===== src/rtl/neuron_pkg.sv =====
// Shared types for the neuron MAC sequencer: FSM state encoding and accumulator sizing.
package neuron_pkg;

  typedef enum logic [1:0] {
    ST_ACC   = 2'd0,
    ST_FLUSH = 2'd1,
    ST_BIAS  = 2'd2,
    ST_OUT   = 2'd3
  } state_e;

  // Full product width plus enough headroom to sum n_inputs products without overflow.
  function automatic int acc_w(input int width, input int n_inputs);
    return 2 * width + $clog2(n_inputs + 1);
  endfunction

endpackage


===== src/rtl/neuron_saturate.sv =====
// Fixed-point rescale of the biased sum: arithmetic shift, optional ReLU, clamp to WIDTH.
// Purely combinational, no handshake.
module neuron_saturate #(
  parameter int IN_W      = 19,
  parameter int WIDTH     = 8,
  parameter int FRAC_BITS = 4,
  parameter int RELU      = 0
) (
  input  logic signed [IN_W-1:0]  sum_i,
  output logic signed [WIDTH-1:0] res_o
);

  localparam logic signed [IN_W-1:0] MAX_V = {{(IN_W-WIDTH+1){1'b0}}, {(WIDTH-1){1'b1}}};
  localparam logic signed [IN_W-1:0] MIN_V = {{(IN_W-WIDTH+1){1'b1}}, {(WIDTH-1){1'b0}}};

  logic signed [IN_W-1:0] shifted;
  logic signed [IN_W-1:0] relu_v;
  logic signed [IN_W-1:0] clipped;

  always_comb begin
    shifted = sum_i >>> FRAC_BITS;
    relu_v  = ((RELU != 0) && shifted[IN_W-1]) ? '0 : shifted;
    if (relu_v > MAX_V) begin
      clipped = MAX_V;
    end else if (relu_v < MIN_V) begin
      clipped = MIN_V;
    end else begin
      clipped = relu_v;
    end
    res_o = clipped[WIDTH-1:0];
  end

endmodule


===== src/rtl/neuron_mac_sequencer.sv =====
// Single neuron: streams N_INPUTS beats through a MAC against an external 1-cycle ROM, adds bias, rescales.
// Result valid 3 cycles after the last beat; no new beats are taken until the result is handed off.
module neuron_mac_sequencer
  import neuron_pkg::*;
#(
  parameter int DEPTH     = 3,
  parameter int WIDTH     = 8,
  parameter int N_INPUTS  = 3,
  parameter int FRAC_BITS = 4,
  parameter int RELU      = 0
) (
  input  logic                    clk_i,
  input  logic                    reset_i,
  input  logic                    valid_i,
  output logic                    ready_o,
  input  logic signed [WIDTH-1:0] data_i,
  output logic        [DEPTH-1:0] rom_addr_o,
  input  logic signed [WIDTH-1:0] rom_data_i,
  output logic                    valid_o,
  input  logic                    ready_i,
  output logic signed [WIDTH-1:0] data_o
);

  localparam int ACC_W = acc_w(WIDTH, N_INPUTS);
  localparam int SUM_W = ACC_W + 1;
  localparam logic [DEPTH-1:0] LAST_IDX  = DEPTH'(N_INPUTS - 1);
  localparam logic [DEPTH-1:0] BIAS_ADDR = DEPTH'(N_INPUTS);

  state_e                   state_q, state_d;
  logic [DEPTH-1:0]         count_q, count_d;
  logic signed [ACC_W-1:0]  acc_q, acc_d;
  logic signed [WIDTH-1:0]  dreg_q, dreg_d;
  logic                     s2_vld_q, s2_vld_d;
  logic signed [WIDTH-1:0]  dout_q, dout_d;
  logic                     vout_q, vout_d;

  logic                     accept;
  logic signed [2*WIDTH-1:0] prod;
  logic signed [ACC_W-1:0]  acc_mac;
  logic signed [SUM_W-1:0]  biased_sum;
  logic signed [WIDTH-1:0]  sat_res;

  // Outputs are gated by reset so the ROM and upstream see an idle block while it is held.
  assign ready_o = reset_i && (state_q == ST_ACC);
  assign accept  = valid_i && ready_o;
  assign valid_o = vout_q;
  assign data_o  = dout_q;

  always_comb begin
    rom_addr_o = '0;
    if (reset_i) begin
      case (state_q)
        ST_ACC:            rom_addr_o = count_q;
        ST_FLUSH, ST_BIAS: rom_addr_o = BIAS_ADDR;
        default:           rom_addr_o = '0;
      endcase
    end
  end

  // rom_data_i lags the address by one cycle, so it pairs with the registered sample.
  assign prod       = (2*WIDTH)'(dreg_q) * (2*WIDTH)'(rom_data_i);
  assign acc_mac    = s2_vld_q ? (acc_q + ACC_W'(prod)) : acc_q;
  assign biased_sum = SUM_W'(acc_q) + (SUM_W'(rom_data_i) <<< FRAC_BITS);

  neuron_saturate #(
    .IN_W      (SUM_W),
    .WIDTH     (WIDTH),
    .FRAC_BITS (FRAC_BITS),
    .RELU      (RELU)
  ) u_saturate (
    .sum_i (biased_sum),
    .res_o (sat_res)
  );

  always_comb begin
    state_d  = state_q;
    count_d  = count_q;
    acc_d    = acc_mac;
    dreg_d   = accept ? data_i : dreg_q;
    s2_vld_d = accept;
    dout_d   = dout_q;
    vout_d   = vout_q;
    case (state_q)
      ST_ACC: begin
        if (accept) begin
          if (count_q == LAST_IDX) begin
            count_d = '0;
            state_d = ST_FLUSH;
          end else begin
            count_d = count_q + DEPTH'(1);
          end
        end
      end
      ST_FLUSH: state_d = ST_BIAS;
      ST_BIAS: begin
        dout_d  = sat_res;
        vout_d  = 1'b1;
        acc_d   = '0;
        state_d = ST_OUT;
      end
      ST_OUT: begin
        if (ready_i) begin
          vout_d  = 1'b0;
          state_d = ST_ACC;
        end
      end
      default: state_d = ST_ACC;
    endcase
  end

  always_ff @(posedge clk_i or negedge reset_i) begin
    if (!reset_i) begin
      state_q  <= ST_ACC;
      count_q  <= '0;
      acc_q    <= '0;
      dreg_q   <= '0;
      s2_vld_q <= 1'b0;
      dout_q   <= '0;
      vout_q   <= 1'b0;
    end else begin
      state_q  <= state_d;
      count_q  <= count_d;
      acc_q    <= acc_d;
      dreg_q   <= dreg_d;
      s2_vld_q <= s2_vld_d;
      dout_q   <= dout_d;
      vout_q   <= vout_d;
    end
  end

endmodule


===== config.mk =====
export PLATFORM = ihp-sg13g2
export DESIGN_NAME = neuron_mac_sequencer
export DESIGN_NICKNAME = d
export VERILOG_FILES = /design/src/rtl/neuron_pkg.sv /design/src/rtl/neuron_saturate.sv /design/src/rtl/neuron_mac_sequencer.sv
export SDC_FILE = /design/constraint.sdc
export NUM_CORES = 1
export LEC_CHECK = 0
export BUFFER_PORTS_ARGS = -buffer_cell sg13g2_buf_2
export CAP_MARGIN = 20
export CORE_MARGIN = 17
export CORE_UTILIZATION = 55
export CTS_BUF_LIST = sg13g2_buf_8 sg13g2_buf_16
export DETAILED_ROUTE_END_ITERATION = 7
export MAX_ROUTING_LAYER = Metal4
export PLACE_DENSITY = 0.83
export SLEW_MARGIN = 20
export SYNTH_ARGS = -nofsm -noshare
export SYNTH_HDL_FRONTEND = slang
export SYNTH_SLANG_ARGS = --single-unit

===== constraint.sdc =====
create_clock -name clk_i -period 4.84 [get_ports clk_i]
set_input_delay 1.452 -clock clk_i [delete_from_list [all_inputs] [get_ports clk_i]]
set_output_delay 1.452 -clock clk_i [all_outputs]
set_load 0.005 [all_outputs]

Word level (Yosys, flattened, before mapping)
Cells that the tools add are included.
W data, S select, Z words.
- $lt $le $gt $ge: 2
- multiply operators: 1
- multiplexer cells: 13
- $add $sub $neg: 3
- equal/unequal tests: 7
- reduce and logical (&&, ||, !) cells: 9
- operator list (operator ; number):
    $mux W18 ; 2
    $add A18 B12 Y19 ; 1
    $add A18 B16 Y18 ; 1
    $mul A8 B8 Y16 ; 1
    $mux W8 ; 2
    $gt A15 B8 Y1 const B ; 1
    $lt A15 B8 Y1 const B ; 1
    $pmux W2 S4 ; 1
    $mux W2 ; 3
    $mux W3 ; 2
    $pmux W3 S2 ; 1
    $eq A2 B2 Y1 const B ; 2
    $ne A2 B2 Y1 const B ; 2
    $reduce_and A2 Y1 ; 2
    $reduce_bool A2 Y1 ; 2
    $add A3 B1 Y3 const B ; 1
    $eq A3 B2 Y1 const B ; 1
    $reduce_and A3 Y1 ; 1
    $eq A2 B1 Y1 const B ; 1
    $logic_and A1 B1 Y1 ; 2
    $logic_not A2 Y1 ; 1
    $ne A2 B1 Y1 const B ; 1
    $pmux W1 S2 ; 1
    $reduce_or A2 Y1 ; 1
    $mux W1 ; 1
- logic and storage cells: 42
- input port bits: 20
- register bits after elaboration: 41
- output and inout port bits: 13

Longest topological paths before layout
Gate-level depths: netlist (run 1).
- depth in word-level cells: 5
- mapped depth: 21
- gate-level depth less buffers: 17

Hierarchy
Synthesis (run 1) repeated with hierarchy kept, for this count alone.
- cells, all modules: 1113
- area, all modules: 12885.6 sq um
- modules (own cells, without submodules) (module ; cells an instance ; sequential area each (sq um) ; area each (sq um) ; times used):
    neuron_mac_sequencer ; 1085 ; 2008.5 ; 12610.1 ; 1
    neuron_saturate ; 28 ; 0.0 ; 275.5 ; 1

Worst setup path before layout (run 1)
OpenSTA, ideal clock, no wires.
- kind: input to register
- start point: in rom_data_i[0]
- end point: reg acc_q[17]
- data required time: 4.722 ns
- library setup time: 0.118 ns
- data arrival time: 3.785 ns
- path buffers: 3
- stages on the path: 20
- setup slack: 0.937 ns
- cell sequence: buf_16 > buf_16 > nand2_1 > xor2_1 > xor2_1 > or4_1 > nand3_1 > a221oi_1 > nor3_1 > o21ai_1 > a21o_1 > buf_4 > a221oi_1 > or4_1 > nand4_1 > nand4_1 > a21o_1 > nand4_1 > mux2_1 > mux2_1
- word-level cells in the longest chain between the ends: 4
- RTL lines (element ; RTL line ; source):
    from (decl) ; neuron_mac_sequencer.sv:18 ; input logic signed [WIDTH-1:0] rom_data_i,
    $mul A8 B8 Y16 ; neuron_mac_sequencer.sv:61 ; assign prod = (2*WIDTH)'(dreg_q) * (2*WIDTH)'(rom_data_i);
    $add A18 B16 Y18 ; neuron_mac_sequencer.sv:62 ; assign acc_mac = s2_vld_q ? (acc_q + ACC_W'(prod)) : acc_q;
    $mux W18 ; neuron_mac_sequencer.sv:62 ;
    $mux W18 ; neuron_mac_sequencer.sv:83 ; case (state_q)
    to (signal assigned) ; neuron_mac_sequencer.sv:115 ; acc_q <= '0;
    to (signal assigned) ; neuron_mac_sequencer.sv:123 ; acc_q <= acc_d;
    to (decl) ; neuron_mac_sequencer.sv:31 ; logic signed [ACC_W-1:0] acc_q, acc_d;
No other way between the ends. The select of a mux whose other input is x is not followed.
A chain may end at the register's enable or synchronous reset.

Worst setup path after layout (run 1)
Same ends and word-level chain as after synthesis.

==> summary.txt, run 1 <==
Worst Hold Class - reg -> reg
Finished Core Util - 0.557
post-DP HPWL - 19800 µm
die area - 33700 µm²
synthesized area - 12300 µm²
critical-path maximum fanout - 8
DRC Markers - 0
arrival time at the worst endpoint - 4.58 ns
Syn Inst Count - 1023
worst clock skew - 0.00486 ns
Worst Path Class, Setup - in -> reg
status - complete, no violations
DP Worst Slack - 0.222 ns
Final WS setup - 0.322 ns
Setup violations, final - 0
root buffer cell - buf_8
Clock Sinks - 41
clock buffer depth - 2
post-synthesis compound-gate area fraction - 0.224
First-pass DRT Iterations - 4
Unique masters post-synth - 39
PortBufs - 32
global-route wire length before repair - 39300 µm
GPL Wtd Cong - 0.640
min Tclk post-route - 4.52 ns
Layout area overhead - -0.428%
latest clock arrival within the worst-skew pair - 0.18 ns
Synthesized Nets - 1043
tap cells - 0
TritonCTS clock tree - done
vias - 7083
Finished Layout Cells - 1054
vias in the first global route - 6608
pin count of the biggest net entering global routing - 9
syn avg cell area - 12.0 µm²
dpl cells - 1038
wire per inst - 22.9 µm
crit start category - input pin
Resize count post-CTS - 0
DR WL Metal4 - 1500 µm
core area - 22000 µm²
xor/xnor share of the synthesized area - 0.192
post-synthesis mux area share - 0.0265
Reg clk slew, reported paths - 0.03 ns
Post-CTS Setup Bufs - 0
Num CTS Buffers - 9
wl on Metal2 - 12600 µm
Worst slew margin - 0.864
Crit. End Element - register
antenna diode count - 0
Initial Util - 0.559
simple-gate share of the synthesized area - 0.292
hold_buf cts - 0
Slew @ Worst Pin - 0.341 ns
dominant cells by area after synthesis - dfrbpq_1, xnor2_1, o21ai_1
Max Cap Viol - 0
row cnt - 39
max-fanout violation count - 0
worst path required time - 4.90 ns
ANT nets after route - 0
top cell type's share of synthesized area - 0.163
Die W - 184 µm
Final Max Slew Viols - 0
Max Clk Rate - 221 MHz
DRT Wirelength - 24100 µm
DRT iter0 DRCs - 524
initial antenna violation count - 0
io pins - 33
chip height - 184 µm
post-synthesis sequential element count - 41
CTS HTree Levels - 3
grt total ovfl - 0
drt via density - 6.72
endpoints failing hold - 0
commonest non-fill, non-tap cells in the layout - xnor2_1, nand2_1, o21ai_1, nor2_1, a21oi_1
overall routing resource usage - 0.133
RSZ-0062 raised after global routing - no
Layout Nets - 1069
Synth area leader - dfrbpq_1
Final Cycle Share - 0.933
largest family of logic cells by synthesized area - simple AND/OR/NAND/NOR gates
Synth warnings - 1
Post-synth top flop - dfrbpq_1
leading cell type in the layout, fill and taps excluded - xnor2_1
share of cells above drive strength 1 - 0.0588
Seq/Total Area, Yosys - 0.163
setup_tns - 0 ns
Metal3 routed wirelength - 10100 µm
worst paths after layout:
check / from / endpoint / slack [ns] / cells past startpoint
min in group asynchronous: reset_i / acc_q[14]$_DFFE_PN0P_ / 1.47 / 1
hold / removal: data_o[7]$_DFFE_PN0P_ / data_o[7]$_DFFE_PN0P_ / 0.29 / 2
hold reg to reg: data_o[7]$_DFFE_PN0P_ / data_o[7]$_DFFE_PN0P_ / 0.29 / 2
setup / recovery: rom_data_i[0] / acc_q[17]$_DFFE_PN0P_ / 0.32 / 20
setup reg to reg: dreg_q[4]$_DFFE_PN0P_ / acc_q[17]$_DFFE_PN0P_ / 1.40 / 19
max in group asynchronous: reset_i / acc_q[6]$_DFFE_PN0P_ / 2.86 / 3
sequential cells by signal (all words and copies together) (netlist names):
signal    flops
s2_vld_q      1
valid_o       1
dreg_q        8
acc_q        18
data_o        8
state_q       2
count_q       3
worst max-delay path, cell delays in order:
cell,delay (ns)
buf_2,0.10
buf_1,0.18
buf_1,0.21
a22oi_1,0.09
o21ai_1,0.18
xnor2_1,0.18
xor2_1,0.20
nand3_1,0.16
a21o_1,0.18
and4_1,0.10
nor4_2,0.29
nor2_1,0.13
a221oi_1,0.17
o21ai_1,0.16
and3_1,0.13
nor4_1,0.22
nor3_2,0.09
nand4_1,0.07
mux2_1,0.18
mux2_1,0.13
Yosys cell counts (all sizes together) (24+ instances only):
| cell | instances |
|---|---|
| a21o | 24 |
| a21oi | 77 |
| a221oi | 24 |
| a22oi | 30 |
| and2 | 25 |
| buf | 86 |
| dfrbpq | 41 |
| inv | 29 |
| nand2 | 126 |
| nand3 | 39 |
| nor2 | 89 |
| o21ai | 116 |
| xnor2 | 126 |
| xor2 | 37 |
layout make-up:
cell class,count,area [µm²]
clock buffer,9,212
clock inverter,7,38.1
fill,1304,9760
inverter,29,163
multi-input combinational,867,9040
sequential,41,2010
timing repair buffer,101,793
per-stage QoR:
step | hold slack, ns | cell area (µm²)
after floorplan | 0.272 | 12300
after detailed placement | 0.282 | 12000
after global placement | 0.279 | 12000
after CTS | 0.290 | 12300
final | 0.287 | 12300
after global routing | 0.298 | 12300
cell families after synthesis:
family | after synthesis
DFF | 41
buffers and inverters | 115
AOI/OAI and AO/OA | 271
muxes | 18
xor gates and xnor gates | 163
and+or+nand+nor | 415
layer usage:
metal	part of all wire	up-vias	track usage
Metal1	-	3578	-
Metal2	0.52	3232	0.255
Metal3	0.42	273	0.138
Metal4	0.062	0	0.00332
Metal5	0	-	-
Power of run 1 is not shown: default switching activity piles up to over one toggle a cycle in this logic, so the estimate is an artifact.
==> run 2: changes to the inputs <==
Settings changed: ABC_AREA from default to 1, CORE_ASPECT_RATIO from default to 1.25, PLACE_DENSITY 0.83 to 0.84.
==> run 2 against run 1 <==
Net effect: via count shrank 22%; final area shrank 13%; clock-buffer cell count is the same; critical path type unchanged; critical endpoint is now acc_q[16]$_DFFE_PN0P_.
==> summary.txt, run 2 <==
Synth warnings - 1 (unchanged)
Clock Sinks - 41 (unchanged)
largest register by flop count - acc_q (unchanged)
post-synthesis mux area share - 0.0104 (was 0.0265)
largest family of logic cells by synthesized area - simple AND/OR/NAND/NOR gates (unchanged)
crit path from - rom_data_i[0] (unchanged)
Final Max Slew Viols - 0 (unchanged)
top cell type's share of synthesized area - 0.192 (was 0.163)
overall routing resource usage - 0.119 (was 0.133)
global-route wire length before repair - 30500 µm (was 39300 µm)
Seq/Total Area, Yosys - 0.192 (was 0.163)
Metal3 routed wirelength - 6150 µm (was 10100 µm)
max reg flops - 18 (unchanged)
Synth area leader - dfrbpq_1 (unchanged)
worst min-delay path startpoint - acc_q[0]$_DFFE_PN0P_ (was data_o[7]$_DFFE_PN0P_)
RSZ-0062 raised after global routing - no (unchanged)
commonest non-fill, non-tap cells in the layout - nand2_1, inv_1, xnor2_1, nor2_1, nand3_1 (was xnor2_1, nand2_1, o21ai_1, nor2_1, a21oi_1)
Unique masters post-synth - 32 (was 39)
drt via density - 5.79 (was 6.72)
status - complete, no violations (unchanged)
Initial Util - 0.562 (was 0.559)
WP depth - 32 (was 20)
Slew @ Worst Pin - 0.427 ns (was 0.341 ns)
min Tclk post-route - 4.23 ns (was 4.52 ns)
io pins - 33 (unchanged)
Die W - 157 µm (was 184 µm)
post-synthesis sequential element count - 41 (unchanged)
Final Cycle Share - 0.873 (was 0.933)
PortBufs - 32 (unchanged)
Reg clk slew, reported paths - 0.03 ns (about the same)
Num CTS Buffers - 9 (unchanged)
arrival time at the worst endpoint - 4.29 ns (was 4.58 ns)
clock buffer depth - 2 (unchanged)
wire per inst - 19.6 µm (was 22.9 µm)
Worst Path Class, Setup - in -> reg (unchanged)
root buffer cell - buf_8 (unchanged)
DRT iter0 DRCs - 332 (was 524)
First-pass DRT Iterations - 5 (was 4)
grt total ovfl - 0 (unchanged)
xor/xnor share of the synthesized area - 0.230 (was 0.192)
GPL Wtd Cong - 0.571 (was 0.640)
Setup violations, final - 0 (unchanged)
CP max-delay cell - xnor2_1 (was nor4_2)
worst path buffer plus inverter count - 3 (unchanged)
core area - 18600 µm² (was 22000 µm²)
chip height - 188 µm (was 184 µm)
antenna diode count - 0 (unchanged)
Post-synth top flop - dfrbpq_1 (unchanged)
vias in the first global route - 5255 (was 6608)
share of cells above drive strength 1 - 0.104 (was 0.0588)
endpoints failing hold - 0 (unchanged)
hold path depth - 2 (unchanged)
worst clock skew - 0.00600 ns (was 0.00486 ns)
setup_tns - 0 ns (unchanged)
Worst slew margin - 0.830 (was 0.864)
most frequent CP cell - nand2_2
CP max stage delay - 0.19 ns (was 0.29 ns)
Synthesized Nets - 922 (was 1043)
Max Cap Viol - 0 (unchanged)
vias - 5510 (was 7083)
Syn Inst Count - 902 (was 1023)
Layout area overhead - 2.63% (was -0.428%)
row cnt - 40 (was 39)
synthesized area - 10400 µm² (was 12300 µm²)
post-synthesis compound-gate area fraction - 0.139 (was 0.224)
critical-path maximum fanout - 8 (unchanged)
top cells by count, synth - nand2_1, inv_1, xnor2_1, nor2_1, nand3_1 (was xnor2_1, nand2_1, o21ai_1, nor2_1, a21oi_1)
leading cell type in the layout, fill and taps excluded - nand2_1 (was xnor2_1)
post-DP HPWL - 15600 µm (was 19800 µm)
simple-gate share of the synthesized area - 0.322 (was 0.292)
hold_buf cts - 0 (unchanged)
Max Clk Rate - 237 MHz (was 221 MHz)
pin count of the biggest net entering global routing - 9 (unchanged)
Post-CTS Setup Bufs - 0 (unchanged)
max-fanout violation count - 0 (unchanged)
worst path required time - 4.90 ns (about the same)
die area - 29600 µm² (was 33700 µm²)
CTS HTree Levels - 3 (unchanged)
dominant cells by area after synthesis - dfrbpq_1, xnor2_1, nand2_1 (was dfrbpq_1, xnor2_1, o21ai_1)
top-count cell post-synth - nand2_1 (was xnor2_1)
DRC Markers - 0 (unchanged)
DRT Wirelength - 18600 µm (was 24100 µm)
tap cells - 0 (unchanged)
Worst Setup EP - acc_q[16]$_DFFE_PN0P_ (was acc_q[17]$_DFFE_PN0P_)
crit start category - input pin (unchanged)
Worst Hold Class - reg -> reg (unchanged)
initial antenna violation count - 0 (unchanged)
Resize count post-CTS - 0 (unchanged)
reg-to-reg setup timing slack - 1.74 ns (was 1.40 ns)
syn avg cell area - 11.6 µm² (was 12.0 µm²)
latest clock arrival within the worst-skew pair - 0.18 ns (about the same)
startpoint of the worst-slack reg-to-reg timing path - dreg_q[4]$_DFFE_PN0P_ (unchanged)
wl on Metal2 - 10900 µm (was 12600 µm)
Crit. End Element - register (unchanged)
TritonCTS clock tree - done (unchanged)
Layout Nets - 967 (was 1069)
ANT nets after route - 0 (unchanged)
cell family with most CP delay - simple AND/OR/NAND/NOR gates (unchanged)
DR WL Metal4 - 1550 µm (was 1500 µm)
depth of the worst register-to-register path - 31 (was 19)
Reg-to-Reg End - acc_q[16]$_DFFE_PN0P_ (was acc_q[17]$_DFFE_PN0P_)
==> run 2: cell count changes after synthesis, sizes merged, moves of 13 or more <==
cell,change
a21oi,-17
a221oi,-24
inv,+87
buf,-60
nor2,-13
xnor2,-19
nor3,-13
nand2,+58
or2,-19
nand4,-15
o21ai,-58
nand3,+25
a22oi,-16
xor2,+21
==> run 2: cells by family (layout without fill, tap and decap cells) <==
logic type,Yosys count,in the layout
XOR/XNOR,165,165
buffers and inverters,142,192
AO/OA/AOI/OAI,149,149
AND/OR/NAND/NOR,399,399
multiplexers,6,6
flip-flops,41,41
==> run 2: through the flow <==
step	std cells	hold slack, ns	cell area [µm²]	setup slack [ns]	utilization
finish	952	0.291	10700	0.613	0.576
CTS	952	0.287	10700	0.626	0.576
floorplan	902	0.265	10400	1.02	-
global route	952	0.312	10700	0.287	0.576
detailed placement	936	0.278	10500	0.450	0.563
global placement	936	0.275	10500	0.572	0.563
==> run 2: area by class of cell <==
class | instances | area (µm²)
Timing Repair Buffer | 60 | 494
Clock buffer | 9 | 212
Fill cell | 1122 | 7870
Multi-Input combinational cell | 719 | 7310
Sequential cell | 41 | 2010
Inverter | 116 | 642
Clock inverter | 7 | 38.1
==> run 2: how the worst min path moves through the flow <==
| stage | end | slack (ns) |
|---|---|---|
| floorplan | acc_q[0]$_DFFE_PN0P_ | 0.26 |
| global placement | acc_q[0]$_DFFE_PN0P_ | 0.27 |
| detailed placement | acc_q[0]$_DFFE_PN0P_ | 0.28 |
| CTS | acc_q[0]$_DFFE_PN0P_ | 0.29 |
| global route | count_q[1]$_DFFE_PN0P_ | 0.31 |
| finish | acc_q[0]$_DFFE_PN0P_ | 0.29 |
==> run 2: layer usage <==
layer   GRT usage  part of all wire  vias to the layer above
Metal1          -                 -                     2972
Metal2      0.241              0.59                     2339
Metal3      0.108              0.33                      199
Metal4     0.0117             0.083                        0
Metal5          -                 0                        -
==> run 2: tightest hold or removal path, stage by stage (launching register included) <==
cell and delay (ns):
dfrbpq_1 0.18, a21oi_1 0.05, nor3_1 0.03
Power of run 2 is left out for the same reason.
==> run 3: changes to the inputs <==
Settings changed: ABC_AREA 1 to default, PLACE_DENSITY 0.84 to 0.83.
==> run 3 against run 2 <==
Net effect: cell count up 11%; non-clock buffer count up 45; fmax down 3.9%; worst hold slack better by 0.0023 ns; clock skew down 0.0034 ns.
==> summary.txt, run 3 (synthesis results as in run 1) <==
pin count of the biggest net entering global routing - 9 (unchanged)
reg-to-reg setup timing slack - 1.49 ns (was 1.74 ns)
RSZ-0062 raised after global routing - no (unchanged)
Layout fillers - 1310 (was 1122)
Resize count post-CTS - 0 (unchanged)
vias in the first global route - 6549 (was 5255)
startpoint of the worst-slack reg-to-reg timing path - dreg_q[4]$_DFFE_PN0P_ (unchanged)
Post-CTS Setup Bufs - 0 (unchanged)
leading cell type in the layout, fill and taps excluded - xnor2_1 (was nand2_1)
hold path depth - 2 (unchanged)
Die W - 168 µm (was 157 µm)
Final Cycle Share - 0.909 (was 0.873)
Setup violations, final - 0 (unchanged)
Final WS setup - 0.440 ns (was 0.613 ns)
Reg clk slew, reported paths - 0.03 ns (about the same)
setup_tns - 0 ns (unchanged)
io pins - 33 (unchanged)
DRT iter0 DRCs - 459 (was 332)
depth of the worst register-to-register path - 19 (was 31)
max reg flops - 18 (unchanged)
die area - 33800 µm² (was 29600 µm²)
worst clock skew - 0.00264 ns (was 0.00600 ns)
Worst Hold Class - reg -> reg (unchanged)
clock buffer depth - 2 (unchanged)
Crit. End Element - register (unchanged)
core area - 21700 µm² (was 18600 µm²)
First-pass DRT Iterations - 5 (unchanged)
Clock Sinks - 41 (unchanged)
Layout area overhead - -0.162% (was 2.63%)
Layout Nets - 1073 (was 967)
initial antenna violation count - 0 (unchanged)
worst min-delay path startpoint - data_o[7]$_DFFE_PN0P_ (was acc_q[0]$_DFFE_PN0P_)
latest clock arrival within the worst-skew pair - 0.17 ns (was 0.18 ns)
root buffer cell - buf_8 (unchanged)
Max Cap Viol - 0 (unchanged)
arrival time at the worst endpoint - 4.45 ns (was 4.29 ns)
DP Worst Slack - 0.349 ns (was 0.450 ns)
Final Max Slew Viols - 0 (unchanged)
hold_buf cts - 0 (unchanged)
wire per inst - 22.1 µm (was 19.6 µm)
Slew @ Worst Pin - 0.357 ns (was 0.427 ns)
GPL Wtd Cong - 0.610 (was 0.571)
Reg-to-Reg End - acc_q[17]$_DFFE_PN0P_ (was acc_q[16]$_DFFE_PN0P_)
max-fanout violation count - 0 (unchanged)
endpoints failing hold - 0 (unchanged)
commonest non-fill, non-tap cells in the layout - xnor2_1, nand2_1, o21ai_1, nor2_1, a21oi_1 (was nand2_1, inv_1, xnor2_1, nor2_1, nand3_1)
post-DP HPWL - 19000 µm (was 15600 µm)
CTS HTree Levels - 3 (unchanged)
min Tclk post-route - 4.40 ns (was 4.23 ns)
row cnt - 43 (was 40)
Worst Hold End - data_o[7]$_DFFE_PN0P_ (was acc_q[0]$_DFFE_PN0P_)
overall routing resource usage - 0.130 (was 0.119)
ANT nets after route - 0 (unchanged)
Initial Util - 0.567 (was 0.562)
largest register by flop count - acc_q (unchanged)
share of cells above drive strength 1 - 0.0605 (was 0.104)
antenna diode count - 0 (unchanged)
global-route wire length before repair - 38400 µm (was 30500 µm)
Worst Path Class, Setup - in -> reg (unchanged)
TritonCTS clock tree - done (unchanged)
worst path required time - 4.89 ns (was 4.90 ns)
grt total ovfl - 0 (unchanged)
DRT Wirelength - 23400 µm (was 18600 µm)
drt via density - 6.63 (was 5.79)
chip height - 201 µm (was 188 µm)
tap cells - 0 (unchanged)
crit start category - input pin (unchanged)
status - complete, no violations (unchanged)
PortBufs - 32 (unchanged)
Worst slew margin - 0.857 (was 0.830)
Num CTS Buffers - 9 (unchanged)
vias - 7018 (was 5510)
DRC Markers - 0 (unchanged)
critical-path maximum fanout - 8 (unchanged)
Max Clk Rate - 227 MHz (was 237 MHz)
==> run 3: cell count changes in the layout (fill, tap and decap cells not counted), sizes merged, moves of 16 or more <==
cell / previous run / this run
nand3: 64 / 39
a221oi: 0 / 24
or2: 3 / 22
buf: 69 / 114
inv: 123 / 36
nand2: 184 / 126
xnor2: 107 / 126
a21oi: 60 / 77
o21ai: 58 / 116
a22oi: 14 / 30
xor2: 58 / 37
==> run 3: routing by layer <==
metal   vias to the layer above  part of all wire  track usage  wire, µm
Metal1                     3595                 -            -         -
Metal4                        0             0.079      0.00358      1840
Metal5                        -                 0            -         0
Metal3                      288              0.37        0.123      8700
Metal2                     3135              0.55        0.266     12800
==> run 3: layout make-up <==
cell class,instances,area [µm²],area share
Clock buffer,9,212,0.0173
Sequential cell,41,2010,0.164
Timing Repair Buffer,105,826,0.0672
Inverter,29,163,0.0133
Multi-Input combinational cell,867,9040,0.736
Clock inverter,7,38.1,0.00310
==> run 3: critical path, stage by stage <==
cell	delay (ns)
buf_2	0.08
buf_1	0.17
buf_1	0.19
a22oi_1	0.10
o21ai_1	0.17
xnor2_1	0.17
xor2_1	0.21
nand3_1	0.14
a21o_1	0.19
a221oi_1	0.21
nor4_2	0.12
nor3_1	0.16
a221oi_1	0.07
o21ai_1	0.20
and3_1	0.17
nor4_1	0.06
nor3_2	0.11
nand4_1	0.14
mux2_1	0.17
mux2_1	0.15
==> run 3: worst max path at each step <==
| stage | from | end | slack, ns |
|---|---|---|---|
| after global routing | rom_data_i[1] | acc_q[17]$_DFFE_PN0P_ | 0.13 |
| after floorplan | rom_data_i[0] | acc_q[17]$_DFFE_PN0P_ | 0.94 |
| after detailed placement | rom_data_i[1] | acc_q[17]$_DFFE_PN0P_ | 0.35 |
| after CTS | rom_data_i[1] | acc_q[17]$_DFFE_PN0P_ | 0.53 |
| final | rom_data_i[1] | acc_q[17]$_DFFE_PN0P_ | 0.44 |
| after global placement | rom_data_i[1] | acc_q[17]$_DFFE_PN0P_ | 0.42 |
==> run 3: stage by stage <==
stage / util / area [µm²] / hold slack, ns / std cells
CTS: 0.566 / 12300 / 0.297 / 1058
floorplan: - / 12300 / 0.272 / 1023
global placement: 0.555 / 12000 / 0.286 / 1042
finish: 0.566 / 12300 / 0.293 / 1058
detailed placement: 0.555 / 12000 / 0.288 / 1042
global route: 0.566 / 12300 / 0.310 / 1058
Power of run 3 is left out for the same reason.
